<file path="config.mk">
export PLATFORM = asap7
export DESIGN_NAME = aac_adts_frame_sequencer
export DESIGN_NICKNAME = d
export VERILOG_FILES = /design/src/rtl/aac_dec_pkg.sv /design/src/rtl/aac_adts_hdr_capture.sv /design/src/rtl/aac_adts_frame_sequencer.sv
export SDC_FILE = /design/constraint.sdc
export NUM_CORES = 1
export LEC_CHECK = 0
export ABC_AREA = 1
export BUFFER_PORTS_ARGS = -buffer_cell BUFx2_ASAP7_75t_R
export CORE_AREA = 2 2 13.7 13.9
export CORNER = TC
export CTS_BUF_LIST = BUFx4_ASAP7_75t_R BUFx8_ASAP7_75t_R
export CTS_CLUSTER_DIAMETER = 25
export CTS_CLUSTER_SIZE = 24
export DETAILED_ROUTE_END_ITERATION = 8
export DIE_AREA = 0 0 15.7 15.9
export GPL_TIMING_DRIVEN = 0
export PLACE_DENSITY = 0.82
export SETUP_SLACK_MARGIN = 5.0
export SYNTH_ARGS = -nofsm -noshare
export SYNTH_HDL_FRONTEND = slang
export SYNTH_SLANG_ARGS = --single-unit
</file>
<file path="constraint.sdc">
# times in ps, capacitances in fF
create_clock -name clk -period 425 [get_ports clk]
set_input_delay 42.5 -clock clk [delete_from_list [all_inputs] [get_ports clk]]
set_output_delay 42.5 -clock clk [all_outputs]
set_load 5 [all_outputs]
</file>
<file path="src/rtl/aac_dec_pkg.sv">
// Shared types and ADTS constants for the AAC decoder front end.
// This file has no logic, so latency and backpressure do not apply.
package aac_dec_pkg;

  typedef enum logic [2:0] {
    ST_HUNT,
    ST_SYNC2,
    ST_HDR,
    ST_CRC,
    ST_CHECK,
    ST_CFG,
    ST_PAYLOAD,
    ST_WAIT_DONE
  } seq_state_t;

  localparam logic [7:0] ADTS_SYNC_HI = 8'hFF;
  localparam int         ADTS_HDR_LEN = 7;
  localparam int         ADTS_CRC_LEN = 2;

  typedef logic [12:0] frame_len_t;

  typedef struct packed {
    logic [1:0] profile;
    logic [3:0] sf_idx;
    logic [2:0] chan;
    logic [1:0] nblk;
  } adts_cfg_t;

  // Second syncword byte: upper nibble all ones, layer bits zero.
  function automatic logic is_sync_lo(input logic [7:0] b);
    return (b[7:4] == 4'hF) && (b[2:1] == 2'b00);
  endfunction

  function automatic frame_len_t hdr_len_of(input logic prot_absent);
    return prot_absent ? frame_len_t'(ADTS_HDR_LEN)
                       : frame_len_t'(ADTS_HDR_LEN + ADTS_CRC_LEN);
  endfunction

endpackage

</file>
<file path="src/rtl/aac_adts_hdr_capture.sv">
// Latches ADTS header fields from header bytes 2..6, indexed by byte position.
// Fields update on the clock edge that accepts each header byte; it never stalls.
module aac_adts_hdr_capture
  import aac_dec_pkg::*;
(
  input  logic       clk,
  input  logic       rst_n,
  input  logic       cap_en,
  input  logic [2:0] byte_idx,
  input  logic [7:0] byte_dat,
  output adts_cfg_t  cfg,
  output frame_len_t frame_len
);

  // byte_idx 0 holds header byte 2. frame_length spans header bytes 3 to 5.
  always_ff @(posedge clk) begin
    if (!rst_n) begin
      cfg       <= '0;
      frame_len <= '0;
    end else if (cap_en) begin
      case (byte_idx)
        3'd0: begin
          cfg.profile <= byte_dat[7:6];
          cfg.sf_idx  <= byte_dat[5:2];
          cfg.chan[2] <= byte_dat[0];
        end
        3'd1: begin
          cfg.chan[1:0]    <= byte_dat[7:6];
          frame_len[12:11] <= byte_dat[1:0];
        end
        3'd2: frame_len[10:3] <= byte_dat;
        3'd3: frame_len[2:0]  <= byte_dat[7:5];
        3'd4: cfg.nblk        <= byte_dat[1:0];
        default: ;
      endcase
    end
  end

endmodule

</file>
<file path="src/rtl/aac_adts_frame_sequencer.sv">
// Finds the ADTS sync, checks the header, hands config to the core, streams the payload and waits for done.
// Payload passes through combinationally with zero latency, and in_ready follows out_ready. Header bytes are always accepted.
module aac_adts_frame_sequencer
  import aac_dec_pkg::*;
#(
  parameter int CNT_W      = 16,
  parameter int TIMEOUT    = 65535,
  parameter int MAX_SF_IDX = 11
) (
  input  logic             clk,
  input  logic             rst_n,
  input  logic             flush,
  input  logic [7:0]       in_data,
  input  logic             in_valid,
  output logic             in_ready,
  output logic             cfg_valid,
  input  logic             cfg_ready,
  output logic [1:0]       cfg_profile,
  output logic [3:0]       cfg_sf_idx,
  output logic [2:0]       cfg_chan,
  output logic [1:0]       cfg_nblk,
  output logic [7:0]       out_data,
  output logic             out_valid,
  output logic             out_last,
  input  logic             out_ready,
  input  logic             core_done,
  output logic             busy,
  output logic             err_pulse,
  output logic [CNT_W-1:0] frame_count,
  output logic [CNT_W-1:0] err_count
);

  localparam int TMR_W = (TIMEOUT < 2) ? 1 : $clog2(TIMEOUT + 1);
  localparam logic [TMR_W-1:0] TMR_LAST = (TIMEOUT == 0) ? '0 : TMR_W'(TIMEOUT - 1);
  localparam logic [3:0] SF_MAX = 4'(MAX_SF_IDX);

  seq_state_t       state, state_nxt;
  logic [2:0]       byte_cnt;
  logic             prot_absent;
  frame_len_t       payload_rem;
  frame_len_t       hdr_len;
  frame_len_t       frame_len;
  adts_cfg_t        hdr_cfg;
  logic [TMR_W-1:0] timer;
  logic             fire;
  logic             hdr_ok;
  logic             last_hdr_byte;
  logic             last_crc_byte;
  logic             timeout_hit;

  assign fire          = in_valid & in_ready;
  assign hdr_len       = hdr_len_of(prot_absent);
  assign hdr_ok        = (frame_len > hdr_len) && (hdr_cfg.sf_idx <= SF_MAX);
  // Header bytes 0 and 1 are the syncword, so the capture sees LEN-2 bytes.
  assign last_hdr_byte = (byte_cnt == 3'(ADTS_HDR_LEN - 3));
  assign last_crc_byte = (byte_cnt == 3'(ADTS_CRC_LEN - 1));
  assign timeout_hit   = (TIMEOUT != 0) && (timer == TMR_LAST);

  aac_adts_hdr_capture u_hdr_capture (
    .clk       (clk),
    .rst_n     (rst_n),
    .cap_en    ((state == ST_HDR) && fire),
    .byte_idx  (byte_cnt),
    .byte_dat  (in_data),
    .cfg       (hdr_cfg),
    .frame_len (frame_len)
  );

  always_ff @(posedge clk) begin
    if (!rst_n) state <= ST_HUNT;
    else        state <= state_nxt;
  end

  always_comb begin
    state_nxt = state;
    case (state)
      ST_HUNT: begin
        if (fire && (in_data == ADTS_SYNC_HI)) state_nxt = ST_SYNC2;
      end
      ST_SYNC2: begin
        if (fire) begin
          if (is_sync_lo(in_data))           state_nxt = ST_HDR;
          else if (in_data != ADTS_SYNC_HI)  state_nxt = ST_HUNT;
        end
      end
      ST_HDR: begin
        if (fire && last_hdr_byte) state_nxt = prot_absent ? ST_CHECK : ST_CRC;
      end
      ST_CRC: begin
        if (fire && last_crc_byte) state_nxt = ST_CHECK;
      end
      ST_CHECK:   state_nxt = hdr_ok ? ST_CFG : ST_HUNT;
      ST_CFG: begin
        if (cfg_ready) state_nxt = ST_PAYLOAD;
      end
      ST_PAYLOAD: begin
        if (fire && (payload_rem == 13'd1)) state_nxt = ST_WAIT_DONE;
      end
      ST_WAIT_DONE: begin
        if (core_done || timeout_hit) state_nxt = ST_HUNT;
      end
      default: state_nxt = ST_HUNT;
    endcase
    if (flush) state_nxt = ST_HUNT;
  end

  always_comb begin
    in_ready  = 1'b0;
    cfg_valid = 1'b0;
    out_valid = 1'b0;
    out_last  = 1'b0;
    out_data  = '0;
    err_pulse = 1'b0;
    case (state)
      ST_HUNT, ST_SYNC2, ST_HDR, ST_CRC: in_ready = 1'b1;
      ST_CHECK:     err_pulse = !hdr_ok && !flush;
      ST_CFG:       cfg_valid = 1'b1;
      ST_PAYLOAD: begin
        in_ready  = out_ready;
        out_valid = in_valid;
        out_data  = in_data;
        out_last  = (payload_rem == 13'd1);
      end
      // A done arriving on the timeout cycle wins, and the frame counts as completed.
      ST_WAIT_DONE: err_pulse = timeout_hit && !core_done && !flush;
      default: ;
    endcase
  end

  assign busy        = (state != ST_HUNT);
  assign cfg_profile = hdr_cfg.profile;
  assign cfg_sf_idx  = hdr_cfg.sf_idx;
  assign cfg_chan    = hdr_cfg.chan;
  assign cfg_nblk    = hdr_cfg.nblk;

  always_ff @(posedge clk) begin
    if (!rst_n) begin
      byte_cnt    <= '0;
      prot_absent <= 1'b0;
      payload_rem <= '0;
      timer       <= '0;
      frame_count <= '0;
      err_count   <= '0;
    end else begin
      if ((state == ST_SYNC2) && fire && is_sync_lo(in_data)) prot_absent <= in_data[0];

      if (flush || (state_nxt != state))                       byte_cnt <= '0;
      else if (fire && ((state == ST_HDR) || (state == ST_CRC))) byte_cnt <= byte_cnt + 3'd1;

      if (flush)                                  payload_rem <= '0;
      else if ((state == ST_CHECK) && hdr_ok)     payload_rem <= frame_len - hdr_len;
      else if ((state == ST_PAYLOAD) && fire)     payload_rem <= payload_rem - 13'd1;

      if (flush || (state != ST_WAIT_DONE)) timer <= '0;
      else                                  timer <= timer + TMR_W'(1);

      if ((state == ST_WAIT_DONE) && core_done && !flush && (frame_count != '1))
        frame_count <= frame_count + CNT_W'(1);

      if (err_pulse && (err_count != '1))
        err_count <= err_count + CNT_W'(1);
    end
  end

endmodule

</file>
== Yosys cells after proc, flatten, opt, wreduce, memory -nomap -nowiden ==
Index checks and enable logic that the tools add are counted.

* Logic and storage cells: 107
* Latch bits: 0
* Output and inout port bits: 57
* RAM bits: 0
* Bits in read-only memories: 0
* Bits in registers: 92
* Memories: 0

* $mul: 0
* Reductions and logical operators: 40
* Shift-type cells: 0
* Div/mod/pow operators: 0
* Equality and inequality tests: 20
* $add $sub $neg: 6
* Bitwise operators: 2
* Mux-type cells: 22
* Order comparisons: 2

{| class="wikitable"
|+ Operator list
! operator !! number
|-
| $add A16 B1 Y16 const B || 3
|-
| $mux W3 || 12
|-
| $ne A16 B16 Y1 const B || 2
|-
| $mux W13 || 2
|-
| $pmux W3 S8 || 1
|-
| $logic_and A1 B1 Y1 || 19
|-
| $eq A16 B16 Y1 const B || 1
|-
| $eq A3 B3 Y1 const B || 5
|-
| $eq A13 B1 Y1 const B || 1
|-
| $gt A13 B4 Y1 || 1
|-
| $sub A13 B1 Y13 const B || 1
|-
| $sub A13 B4 Y13 || 1
|-
| $eq A3 B2 Y1 const B || 4
|-
| $reduce_and A2 Y1 || 5
|-
| $eq A8 B8 Y1 const B || 1
|-
| $mux W8 || 1
|-
| $ne A8 B8 Y1 const B || 1
|-
| $eq A3 B1 Y1 const B || 2
|-
| $logic_not A3 Y1 || 2
|-
| $reduce_or A2 Y1 || 3
|-
| $eq A4 B4 Y1 const B || 1
|-
| $le A4 B4 Y1 const B || 1
|-
| $logic_or A1 B1 Y1 || 4
|-
| $mux W4 || 1
|-
| 12 further kinds || 17
|}

== Longest topological paths before layout ==
Gate-level depths: netlist of run 1.

* Depth after elaboration: 11
* Mapped depth: 13
* Depth with buffers taken out: 12

== Cells and area by module ==
A second synthesis of run 1 with hierarchy kept.

* Cell total of the unflattened synthesis: 729
* Area total of the unflattened synthesis: 92.816 µm²

{| class="wikitable"
|+ By module, submodules not included
! module !! seq. area each (µm²) !! area an instance (µm²) !! cells an instance !! instances
|-
| aac_adts_frame_sequencer || 19.829 || 72.492 || 582 || 1
|-
| aac_adts_hdr_capture || 6.998 || 20.325 || 147 || 1
|}

== Least setup slack after synthesis of run 1 ==
Ideal clock, no wire load.

* Kind: register to register
* From: reg prot_absent
* To: reg err_count[13]
* Data arrival time: 377.7 ps
* Path slack: 27.3 ps
* Clock period less this slack: 397.7 ps
* Library setup time: 20.0 ps
* Data required time: 405.0 ps
* Buffers on the path: 1
* Stages on the path, launching flop included: 13
* Cells stage by stage: DFFHQNx1 INVx2 FAx1 AO21x2 NOR2x2 NAND2x2 AO21x1 AOI21x1 NAND2x2 INVx6 BUFx12f AO21x2 NOR2x2

* Cells in the longest elaborated chain, start to end: 7

{| class="wikitable"
|+ Ends and longest elaborated chain
! what !! line !! source
|-
| start, declared || aac_adts_frame_sequencer.sv:39 || <nowiki>logic prot_absent;</nowiki>
|-
| start signal, assigned || aac_adts_frame_sequencer.sv:145 || <nowiki>if ((state == ST_SYNC2) && fire && is_sync_lo(in_data)) prot_absent <= in_data[0];</nowiki>
|-
| $mux W4 || aac_dec_pkg.sv:35 || <nowiki>return prot_absent ? frame_len_t'(ADTS_HDR_LEN)</nowiki>
|-
| $gt A13 B4 Y1 || aac_adts_frame_sequencer.sv:53 || <nowiki>assign hdr_ok = (frame_len > hdr_len) && (hdr_cfg.sf_idx <= SF_MAX);</nowiki>
|-
| $logic_and A1 B1 Y1 || aac_adts_frame_sequencer.sv:53 ||
|-
| $logic_not A1 Y1 || aac_adts_frame_sequencer.sv:116 || <nowiki>ST_CHECK: err_pulse = !hdr_ok && !flush;</nowiki>
|-
| $logic_and A1 B1 Y1 || aac_adts_frame_sequencer.sv:116 ||
|-
| $pmux W1 S2 || aac_adts_frame_sequencer.sv:114 || <nowiki>case (state)</nowiki>
|-
| net err_pulse || aac_adts_frame_sequencer.sv:28 || <nowiki>output logic err_pulse,</nowiki>
|-
| $logic_and A1 B1 Y1 || aac_adts_frame_sequencer.sv:160 || <nowiki>if (err_pulse && (err_count != '1))</nowiki>
|-
| end signal, assigned || aac_adts_frame_sequencer.sv:161 || <nowiki>err_count <= err_count + CNT_W'(1);</nowiki>
|-
| end, declared || aac_adts_frame_sequencer.sv:30 || <nowiki>output logic [CNT_W-1:0] err_count</nowiki>
|}

The timed path passes the listed nets, and every way through them passes these cells.
A chain may end at the register's enable or synchronous reset.

== Worst setup path after layout of run 1 ==
* From: reg prot_absent
* To: reg payload_rem[1]

* Cells in the longest elaborated chain, start to end: 5
* Elaborated cells between the ends (all ways): 7

{| class="wikitable"
|+ Ends and longest elaborated chain
! what !! line !! source
|-
| $mux W4 * || aac_dec_pkg.sv:35 ||
|-
| $gt A13 B4 Y1 || aac_adts_frame_sequencer.sv:53 ||
|-
| $logic_and A1 B1 Y1 || aac_adts_frame_sequencer.sv:53 ||
|-
| $logic_and A1 B1 Y1 || aac_adts_frame_sequencer.sv:151 || <nowiki>else if ((state == ST_CHECK) && hdr_ok) payload_rem <= frame_len - hdr_len;</nowiki>
|-
| $mux W13 or $reduce_bool A2 Y1 (tied branches) || -- ||
|-
| end signal, assigned || aac_adts_frame_sequencer.sv:151 ||
|-
| end signal, assigned || aac_adts_frame_sequencer.sv:152 || <nowiki>else if ((state == ST_PAYLOAD) && fire) payload_rem <= payload_rem - 13'd1;</nowiki>
|-
| end, declared || aac_adts_frame_sequencer.sv:40 || <nowiki>frame_len_t payload_rem;</nowiki>
|}

Mark *: on every way between the ends. The rest lies on a longest branch, timed or not.

==> impl_metrics.env, run 1 <==
export IMPL_whs_ps=12.3
export IMPL_fmax_ghz=2.50
export IMPL_io_buffers=71
export IMPL_run_status="finished clean"
export IMPL_setup_tns_ps=0
export IMPL_clockRootBuffer="BUFx4"
export IMPL_p_leak_nw=92.8
export IMPL_synth_warnings=1
export IMPL_diodes=0
export IMPL_layout_cells_non_filler=850
export IMPL_die_h_um=15.9
export IMPL_syn_avg_cell_area_um2=0.121
export IMPL_critPathCaptureType="flop"
export IMPL_final_layout_size_suffix_gt1_share_pct=32.3
export IMPL_nFillCells=720
export IMPL_finalCriticalPeriod_ps=400
export IMPL_postSynthCellCount=671
export IMPL_start_util_pct=60.3
export IMPL_core_area_um2=135
export IMPL_ir_drop_uv=2340
export IMPL_worst_setup_path_type="reg -> reg"
export IMPL_post_route_period_util_pct=94.2
export IMPL_final_util_pct=67.5
export IMPL_yosysMostFrequentCell="INVx1"
export IMPL_via_per_inst=6.91
export IMPL_fin_nets=775
export IMPL_netlist_area_um2=81.2
export IMPL_grt_first_pass_wirelength_um=2600
export IMPL_drc_errors=0
export IMPL_skew_ps=5.28
export IMPL_boundaryPins=72
export IMPL_ys_types=34
export IMPL_avgRoutedWirePerCell_um=1.88
export IMPL_numCtsBuffers=9
export IMPL_place_congestion=0.571
export IMPL_power_density_nw_per_um2=4550
export IMPL_grt_pass1_vias=5463
export IMPL_slew_limit_headroom_pct=65.2
export IMPL_tritoncts="built"
export IMPL_clk_pin_slew_ps=27
export IMPL_insertion_delay_ps=67
export IMPL_hold_path_class="in -> reg"
export IMPL_overflow=0
export IMPL_worst_slew_pin_slew_ps=111
export IMPL_synth_top_cell_area_share_pct=33.0
export IMPL_finalHoldViolations=0
export IMPL_cts_sinks=92
export IMPL_ant_nets=0
export IMPL_cts_max_level=3
export IMPL_arrival_ps=451
export IMPL_drt_pass1_iter_count=6
export IMPL_synth_main_ff_cell="DFFHQNx1"
export IMPL_syn_to_final_growth_pct=12.1
export IMPL_track_usage_pct=7.89
export IMPL_clock_path_buffers=2
export IMPL_synthTopCellsByArea="DFFHQNx1 33%, NAND2x1 6.6%, AOI21x1 5.7%, AND3x1 5.7%, NOR2x1 5.6%"
export IMPL_num_vias=5872
export IMPL_place_inst=828
export IMPL_maxCapViolCount=0
export IMPL_async_reset_ff_share_pct=0
export IMPL_drt_total_wl_um=1600
export IMPL_grt_max_degree=16
export IMPL_synth_area_leader_cell="DFFHQNx1"
export IMPL_ys_ff_latch=92
export IMPL_num_rows=43
export IMPL_crit_path_start_kind="flop"
export IMPL_required_ps=476
export IMPL_post_dp_hpwl_um=1280
export IMPL_synth_commonest_cells="103 x INVx1, 92 x DFFHQNx1, 61 x NAND2x1, 53 x AND3x1, 52 x NOR2x1"
export IMPL_setup_violations=0
export IMPL_dieArea_um2=250
export IMPL_ys_seq_area_share_pct=33.0
export IMPL_die_x_um=15.7
export IMPL_maxSlewViolCount=0
export IMPL_rsz0062_at_grt="false"
export IMPL_drt_iter0_markers=140
export IMPL_path_max_fanout=10
export IMPL_synth_nets=687
==> layer usage <==
metal | wire length [um] | global-route usage [%] | share of wire [%] | vias up
M1 | - | - | - | 2369
M7 | 0 | 0 | 0 | -
M5 | 60 | 2.60 | 3.8 | 0
M6 | 0 | 0 | 0 | 0
M3 | 783 | 16.2 | 49 | 294
M2 | 591 | 16.5 | 37 | 3157
M4 | 160 | 2.92 | 10 | 52
==> worst max-delay path, stage by stage (launching register included) <==
cell and delay, ps:
DFFHQNx2 78, INVx2 30, FAx1 29, AO21x2 42, NOR2x2 20, NAND2x2 12, NAND3x1 42, INVx1 35
BUFx2 44, OR3x1 36, AOI21x1 12
==> sequential cells by signal, indices dropped and copies added (netlist names) <==
signal,cells
err_count,16
frame_count,16
timer,16
payload_rem,13
u_hdr_capture.frame_len,13
u_hdr_capture.cfg,11
byte_cnt,3
state,3
prot_absent,1
==> timing repair <==
item / 4_1_cts / 5_1_grt
setup endpoints to repair: 1 / 10
setup buffers: 3 / 3
hold buffers: 0 / 0
pin swaps: 1 / 1
gates cloned: 0 / 0
gates resized for setup: 1 / 1
==> placed cells by master, fill, tap and decap left out, types with 20 or more instances in the layout <==
cell	synthesis	final
OA211x2	29	29
AO21x1	30	30
OAI21x1	20	20
NAND2x1	61	61
AOI21x1	40	40
NAND3x1	23	23
AND3x1	53	53
INVx1	103	103
DFFHQNx1	92	90
NOR2x1	52	52
XOR2x2	27	27
BUFx2	18	89
AND2x2	30	30
==> power by group <==
part	total (mW)	switching, mW	internal [mW]	leakage, nW
combinational	0.0169	0.0117	0.00510	70.7
sequential	0.254	0.0000270	0.254	20.2
clock	0.143	0.0911	0.0521	1.82
total	0.414	0.103	0.311	92.8
==> stage by stage <==
stage | worst slack, ps | cell area, um2 | power [mW]
global placement | 19.7 | 88.9 | 0.282
finish | 24.8 | 91.0 | 0.414
global route | 6.35 | 91.0 | 0.424
floorplan | 27.3 | 81.2 | 0.277
detailed placement | 13.9 | 88.9 | 0.282
CTS | 11.1 | 90.7 | 0.416
==> path summary, 6_finish.rpt <==
check / startpoint / endpoint / slack, ps / cells after the start
setup reg to reg: prot_absent$_SDFFE_PN0P_ / payload_rem[1]$_SDFFE_PP0P_ / 25 / 10
hold / removal: in_data[0] / prot_absent$_SDFFE_PN0P_ / 12 / 2
hold reg to reg: timer[11]$_SDFF_PP0_ / timer[11]$_SDFF_PP0_ / 64 / 2
setup / recovery: prot_absent$_SDFFE_PN0P_ / payload_rem[1]$_SDFFE_PP0P_ / 25 / 10
==> area by class of cell <==
type                       count  area (um2)  area share (%)
timing repair buffer          77        5.70            6.26
clock inverter                 6       0.467           0.513
clock buffer                  10        1.09            1.20
buffer                        22        1.92            2.11
multi-input combinational    447        47.5            52.2
inverter                     110        4.97            5.46
sequential                    92        26.9            29.5
tap                           86        2.51            2.76
==> kinds of logic after synthesis <==
logic type                 synth area share (%)
and+or+nand+nor                            32.8
AOI/OAI and AO/OA                          19.5
buffers and inverters                      8.49
DFF                                        33.0
xor gates and xnor gates                   5.94
adders and majority gates                 0.251
(Power assumes the default switching activity.)
==> run 2, diff against run 1 <==
--- a/config.mk
+++ b/config.mk
@@ -7,15 +7,15 @@
 export LEC_CHECK = 0
 export ABC_AREA = 1
 export BUFFER_PORTS_ARGS = -buffer_cell BUFx2_ASAP7_75t_R
-export CORE_AREA = 2 2 13.7 13.9
+export CORE_AREA = 2 2 13.9 14.1
 export CORNER = TC
-export CTS_BUF_LIST = BUFx4_ASAP7_75t_R BUFx8_ASAP7_75t_R
+export CTS_BUF_LIST = BUFx16f_ASAP7_75t_R
 export CTS_CLUSTER_DIAMETER = 25
 export CTS_CLUSTER_SIZE = 24
 export DETAILED_ROUTE_END_ITERATION = 8
-export DIE_AREA = 0 0 15.7 15.9
+export DIE_AREA = 0 0 15.9 16.1
 export GPL_TIMING_DRIVEN = 0
-export PLACE_DENSITY = 0.82
+export PLACE_DENSITY = 0.8
 export SETUP_SLACK_MARGIN = 5.0
 export SYNTH_ARGS = -nofsm -noshare
 export SYNTH_HDL_FRONTEND = slang
==> run 2 against run 1 <==
Effect of this change:
- cell area up 1.9%
- count of clock-buffer cells in the layout unchanged
- non-clock buffer count down 2
- routed wire length up 1.3%
- register-to-register slack worse by 4 ps
- critical endpoint unchanged
- sequential power up 2%
- utilization down 1.5 points
- via count down 1.1%
==> impl_metrics.env, run 2 (synthesized netlist as in run 1, its figures left out) <==
export IMPL_nFillCells=725
export IMPL_drt_iter0_markers=139
export IMPL_placed_area_um2=89.0
export IMPL_clk_pin_slew_ps=12
export IMPL_run_status="finished clean"
export IMPL_clock_path_buffers=2
export IMPL_die_h_um=16.1
export IMPL_cts_sinks=92
export IMPL_power_mw=0.540
export IMPL_via_per_inst=6.85
export IMPL_slowest_delay_ps=74
export IMPL_maxCapViolCount=0
export IMPL_ir_drop_uv=2780
export IMPL_fin_nets=773
export IMPL_syn_to_final_growth_pct=14.2
export IMPL_pre_cts_slack_ps=14.1
export IMPL_setup_tns_ps=0
export IMPL_skew_ps=5.76
export IMPL_hold_path_class="in -> reg"
export IMPL_fin_area_um2=92.7
export IMPL_holdBufCountCts=0
export IMPL_rsz0062_at_grt="true"
export IMPL_setup_violations=0
export IMPL_overflow=0
export IMPL_layout_cells_non_filler=848
export IMPL_grt_max_degree=14
export IMPL_track_usage_pct=7.84
export IMPL_top_regs="err_count x16, frame_count x16, timer x16"
export IMPL_post_route_period_util_pct=95.0
export IMPL_grt_first_pass_wirelength_um=2640
export IMPL_finalCriticalPeriod_ps=404
export IMPL_cts_max_level=3
export IMPL_slew_limit_headroom_pct=65.3
export IMPL_final_common_cell="INVx1"
export IMPL_num_vias=5807
export IMPL_post_dp_hpwl_um=1270
export IMPL_start_util_pct=57.8
export IMPL_io_buffers=71
export IMPL_path_max_fanout=10
export IMPL_ant_nets=0
export IMPL_final_layout_size_suffix_gt1_share_pct=31.6
export IMPL_path_cells="INVx2 > FAx1 > AO21x2 > NOR2x2 > NAND2x2 > NAND3x1 > INVx1 > BUFx2 > OR3x1 > AOI21x1"
export IMPL_power_density_nw_per_um2=5820
export IMPL_numCtsBuffers=9
export IMPL_insertion_delay_ps=50
export IMPL_worst_slew_pin_slew_ps=111
export IMPL_num_rows=44
export IMPL_crit_path_start_kind="flop"
export IMPL_die_x_um=15.9
export IMPL_fmax_ghz=2.48
export IMPL_place_congestion=0.564
export IMPL_drt_pass1_iter_count=4
export IMPL_clockRootBuffer="BUFx16f"
export IMPL_layout_common_cells="105 x INVx1, 91 x DFFHQNx1, 89 x BUFx2"
export IMPL_arrival_ps=434
export IMPL_drc_errors=0
export IMPL_boundaryPins=72
export IMPL_core_area_um2=140
export IMPL_maxSlewViolCount=0
export IMPL_fin_ws_ps=21.1
export IMPL_diodes=0
export IMPL_drt_total_wl_um=1620
export IMPL_slowest_stage="DFFHQNx2"
export IMPL_worst_setup_path_type="reg -> reg"
export IMPL_p_leak_nw=95.8
export IMPL_tritoncts="built"
export IMPL_dieArea_um2=256
export IMPL_place_inst=830
export IMPL_finalHoldViolations=0
export IMPL_critPathCaptureType="flop"
export IMPL_required_ps=455
export IMPL_grt_pass1_vias=5453
export IMPL_avgRoutedWirePerCell_um=1.91
==> run 2: cell count changes in the layout (fill, tap and decap cells not counted), moves of 2 or more <==
cell     before  now
BUFx16f       0   10
BUFx4         9    0
BUFx3         7    5
INVx1       103  105
INVx4         2    0
==> run 2: what timing repair did <==
| action | in CTS | in global routing |
|---|---|---|
| setup endpoints to repair | 0 | 16 |
| setup buffers | 0 | 4 |
| resized for setup | 0 | 1 |
==> run 2: worst paths after layout <==
check / from / depth (start not counted) / to / slack (ps)
worst max-delay path: prot_absent$_SDFFE_PN0P_ / 10 / payload_rem[1]$_SDFFE_PP0P_ / 21
worst min-delay path: in_data[0] / 2 / prot_absent$_SDFFE_PN0P_ / 37
worst max register to register: prot_absent$_SDFFE_PN0P_ / 10 / payload_rem[1]$_SDFFE_PP0P_ / 21
worst min register to register: timer[11]$_SDFF_PP0_ / 2 / timer[11]$_SDFF_PP0_ / 64
==> run 2: through the flow <==
stage / hold WS [ps] / utilization, %
5_1_grt: 35.3 / 66.0
6_report: 36.6 / 66.0
3_3_place_gp: 64.0 / 63.3
4_1_cts: 34.4 / 65.8
2_1_floorplan: 60.0 / -
3_5_place_dp: 64.0 / 63.3
==> run 2: area by class of cell <==
class | count | area, um2 | area share (%)
tap | 88 | 2.57 | 2.77
inverter | 110 | 4.97 | 5.36
sequential | 92 | 26.8 | 28.9
clock buffer | 10 | 3.21 | 3.46
buffer | 22 | 1.92 | 2.08
timing repair buffer | 75 | 5.53 | 5.96
multi-input combinational | 447 | 47.5 | 51.2
clock inverter | 4 | 0.204 | 0.220
==> run 2: layer usage <==
layer | routed length [um] | vias to the layer above | GRT usage (%)
M7 | 0 | - | 0
M6 | 0 | 0 | 0
M5 | 45 | 2 | 2.39
M4 | 169 | 53 | 3.22
M3 | 783 | 297 | 15.3
M2 | 617 | 3094 | 17.3
M1 | - | 2361 | -
==> run 2: report_power, final <==
part | switching, mW | internal, mW | total, mW
Clock | 0.101 | 0.163 | 0.264
Sequential | 0.0000269 | 0.259 | 0.259
Combinational | 0.0117 | 0.00509 | 0.0169
Total | 0.113 | 0.427 | 0.540
==> run 2: worst max-delay path, delay by kind of cell (launching register included) <==
kind	cells	cell delay, ps
buffers and inverters	3	112
AND/OR/NAND/NOR	4	111
flip-flops	1	74
AO/OA/AOI/OAI	2	54
adder cells (fa/ha/maj)	1	29
==> run 3, diff against run 2 <==
--- a/config.mk
+++ b/config.mk
@@ -5,15 +5,14 @@
 export SDC_FILE = /design/constraint.sdc
 export NUM_CORES = 1
 export LEC_CHECK = 0
-export ABC_AREA = 1
 export BUFFER_PORTS_ARGS = -buffer_cell BUFx2_ASAP7_75t_R
-export CORE_AREA = 2 2 13.9 14.1
+export CORE_AREA = 2 2 13.3 13.5
 export CORNER = TC
 export CTS_BUF_LIST = BUFx16f_ASAP7_75t_R
 export CTS_CLUSTER_DIAMETER = 25
 export CTS_CLUSTER_SIZE = 24
 export DETAILED_ROUTE_END_ITERATION = 8
-export DIE_AREA = 0 0 15.9 16.1
+export DIE_AREA = 0 0 15.3 15.5
 export GPL_TIMING_DRIVEN = 0
 export PLACE_DENSITY = 0.8
 export SETUP_SLACK_MARGIN = 5.0
==> run 3 against run 2 <==
Effect of this change:
- flip-flop and latch count stayed put
- critical path depth grew 1
- first-iteration DRC count decreased by 14%
- cell area shrank 9.0%
- routed wire length fell by 7.9%
- via count down 6.0%
- critical path type is now reg -> out
- clock power shrank 5%
==> impl_metrics.env, run 3 <==
export IMPL_grt_first_pass_wirelength_um=2380
export IMPL_num_rows=42
export IMPL_clock_path_buffers=2
export IMPL_via_per_inst=7.20
export IMPL_hold_path_class="in -> reg"
export IMPL_cts_max_level=3
export IMPL_track_usage_pct=7.59
export IMPL_diodes=0
export IMPL_skew_ps=4.40
export IMPL_io_buffers=71
export IMPL_grt_max_degree=15
export IMPL_clk_pin_slew_ps=13
export IMPL_p_leak_nw=90.2
export IMPL_placed_area_um2=81.0
export IMPL_finalHoldViolations=0
export IMPL_rsz0062_at_grt="false"
export IMPL_final_common_cell="DFFHQNx1"
export IMPL_layout_common_cells="92 x DFFHQNx1, 89 x BUFx2, 66 x INVx1"
export IMPL_whs_ps=31.9
export IMPL_syn_avg_cell_area_um2=0.125
export IMPL_synth_area_leader_cell="DFFHQNx1"
export IMPL_critPathCaptureType="output port"
export IMPL_fin_nets=685
export IMPL_die_h_um=15.5
export IMPL_setup_tns_ps=0
export IMPL_avgRoutedWirePerCell_um=1.96
export IMPL_final_layout_size_suffix_gt1_share_pct=38.4
export IMPL_synth_nets=602
export IMPL_top_regs="err_count x16, frame_count x16, timer x16"
export IMPL_dieArea_um2=237
export IMPL_synth_main_ff_cell="DFFHQNx1"
export IMPL_hold_depth=2
export IMPL_yosysMostFrequentCell="DFFHQNx1"
export IMPL_setup_violations=0
export IMPL_fin_ws_ps=17.5
export IMPL_reg2reg_depth=12
export IMPL_seqCellArea_um2=26.8
export IMPL_ir_drop_uv=5780
export IMPL_post_route_period_util_pct=95.9
export IMPL_arrival_ps=365
export IMPL_drt_pass1_iter_count=4
export IMPL_async_reset_ff_share_pct=0
export IMPL_drt_iter0_markers=120
export IMPL_insertion_delay_ps=49
export IMPL_ys_ff_latch=92
export IMPL_fin_area_um2=84.4
export IMPL_pre_cts_slack_ps=37.5
export IMPL_rrSetupSlack_ps=48
export IMPL_syn_to_final_growth_pct=15.0
export IMPL_synth_commonest_cells="92 x DFFHQNx1, 66 x INVx1, 52 x NAND2x1, 45 x AND3x1, 41 x AO21x1"
export IMPL_required_ps=383
export IMPL_drt_total_wl_um=1490
export IMPL_die_x_um=15.3
export IMPL_postSynthCellCount=586
export IMPL_maxCapViolCount=0
export IMPL_num_vias=5458
export IMPL_worst_slew_pin_slew_ps=77.7
export IMPL_overflow=0
export IMPL_core_area_um2=127
export IMPL_tritoncts="built"
export IMPL_drc_errors=0
export IMPL_post_dp_hpwl_um=1160
export IMPL_boundaryPins=72
export IMPL_power_density_nw_per_um2=6230
export IMPL_synth_top_cell_area_share_pct=36.6
export IMPL_grt_pass1_vias=5034
export IMPL_path_max_fanout=9
export IMPL_finalCriticalPeriod_ps=408
export IMPL_cts_sinks=92
export IMPL_multiInputGateArea_um2=41.5
export IMPL_start_util_pct=57.6
export IMPL_maxSlewViolCount=0
export IMPL_nFillCells=685
export IMPL_fmax_ghz=2.45
export IMPL_numCtsBuffers=9
export IMPL_ys_seq_area_share_pct=36.6
export IMPL_slew_limit_headroom_pct=75.7
export IMPL_ys_types=37
export IMPL_power_mw=0.526
export IMPL_ant_nets=0
export IMPL_synthTopCellsByArea="DFFHQNx1 37%, NAND2x1 6.2%, OA211x2 6.2%, AND3x1 5.4%, XNOR2x2 5.0%"
export IMPL_place_congestion=0.595
export IMPL_worst_setup_path_type="reg -> out"
export IMPL_clockRootBuffer="BUFx16f"
export IMPL_synth_warnings=1
export IMPL_run_status="finished clean"
export IMPL_crit_path_start_kind="flop"
export IMPL_netlist_area_um2=73.4
==> run 3: changes by cell type after synthesis, sizes merged, moves of 11 or more <==
cell,change
XOR2,-21
XNOR2,+21
NOR2,-45
NAND2,-11
INV,-44
OR3,+20
NAND3,-21
AOI21,-30
OR2,+15
OAI21,-11
==> run 3: area by class of cell <==
type | instances | share of cell area, %
multi-input combinational | 403 | 49.1
sequential | 92 | 31.8
timing repair buffer | 72 | 6.23
inverter | 66 | 3.44
clock buffer | 9 | 3.42
tap | 84 | 2.90
buffer | 25 | 2.59
clock inverter | 7 | 0.501
==> run 3: worst paths after layout <==
path | start | to
setup / recovery | prot_absent$_SDFFE_PN0P_ | err_pulse
setup reg to reg | prot_absent$_SDFFE_PN0P_ | err_count[9]$_SDFFE_PN0P_
hold / removal | in_data[4] | u_hdr_capture.frame_len[7]$_SDFFE_PN0P_
hold reg to reg | err_count[15]$_SDFFE_PN0P_ | err_count[15]$_SDFFE_PN0P_
==> run 3: critical path: stages, from the launching register on <==
cell      delay (ps)
DFFHQNx1          48
BUFx2             32
INVx2             17
FAx1              29
INVx1             19
OA21x2            27
AO21x1            24
BUFx4f            24
OAI21x1           19
AO21x1            32
INVx1             13
BUFx2             28
==> run 3: logic make-up after synthesis <==
family | count (synthesis) | synth area share (%)
xor gates and xnor gates | 30 | 6.56
adders and majority gates | 1 | 0.278
DFF | 92 | 36.6
and+or+nand+nor | 253 | 31.9
AOI/OAI and AO/OA | 119 | 17.7
buffers and inverters | 91 | 6.91
==> run 3: timing repair <==
| action | CTS | global route |
|---|---|---|
| setup endpoints to repair | 0 | 1 |
| gates resized for setup | 0 | 1 |
| hold buffers | 0 | 0 |
| setup buffers | 0 | 1 |
==> run 3: layer usage <==
layer	GRT usage, %	wire (um)
M2	16.9	577
M3	14.6	704
M4	3.49	173
M5	2.08	34
M6	0	0
M7	0	0
==> run 3: through the flow <==
step | utilization (%) | instances
2_1_floorplan | - | 586
3_3_place_gp | 63.6 | 741
3_5_place_dp | 63.6 | 741
4_1_cts | 66.2 | 757
5_1_grt | 66.3 | 758
6_report | 66.3 | 758
==> run 3: where the power goes <==
group / total, mW / internal [mW] / switching [mW]
Combinational: 0.0145 / 0.00530 / 0.00917
Sequential: 0.259 / 0.259 / 0.0000476
Clock: 0.252 / 0.149 / 0.103
Total: 0.526 / 0.414 / 0.112
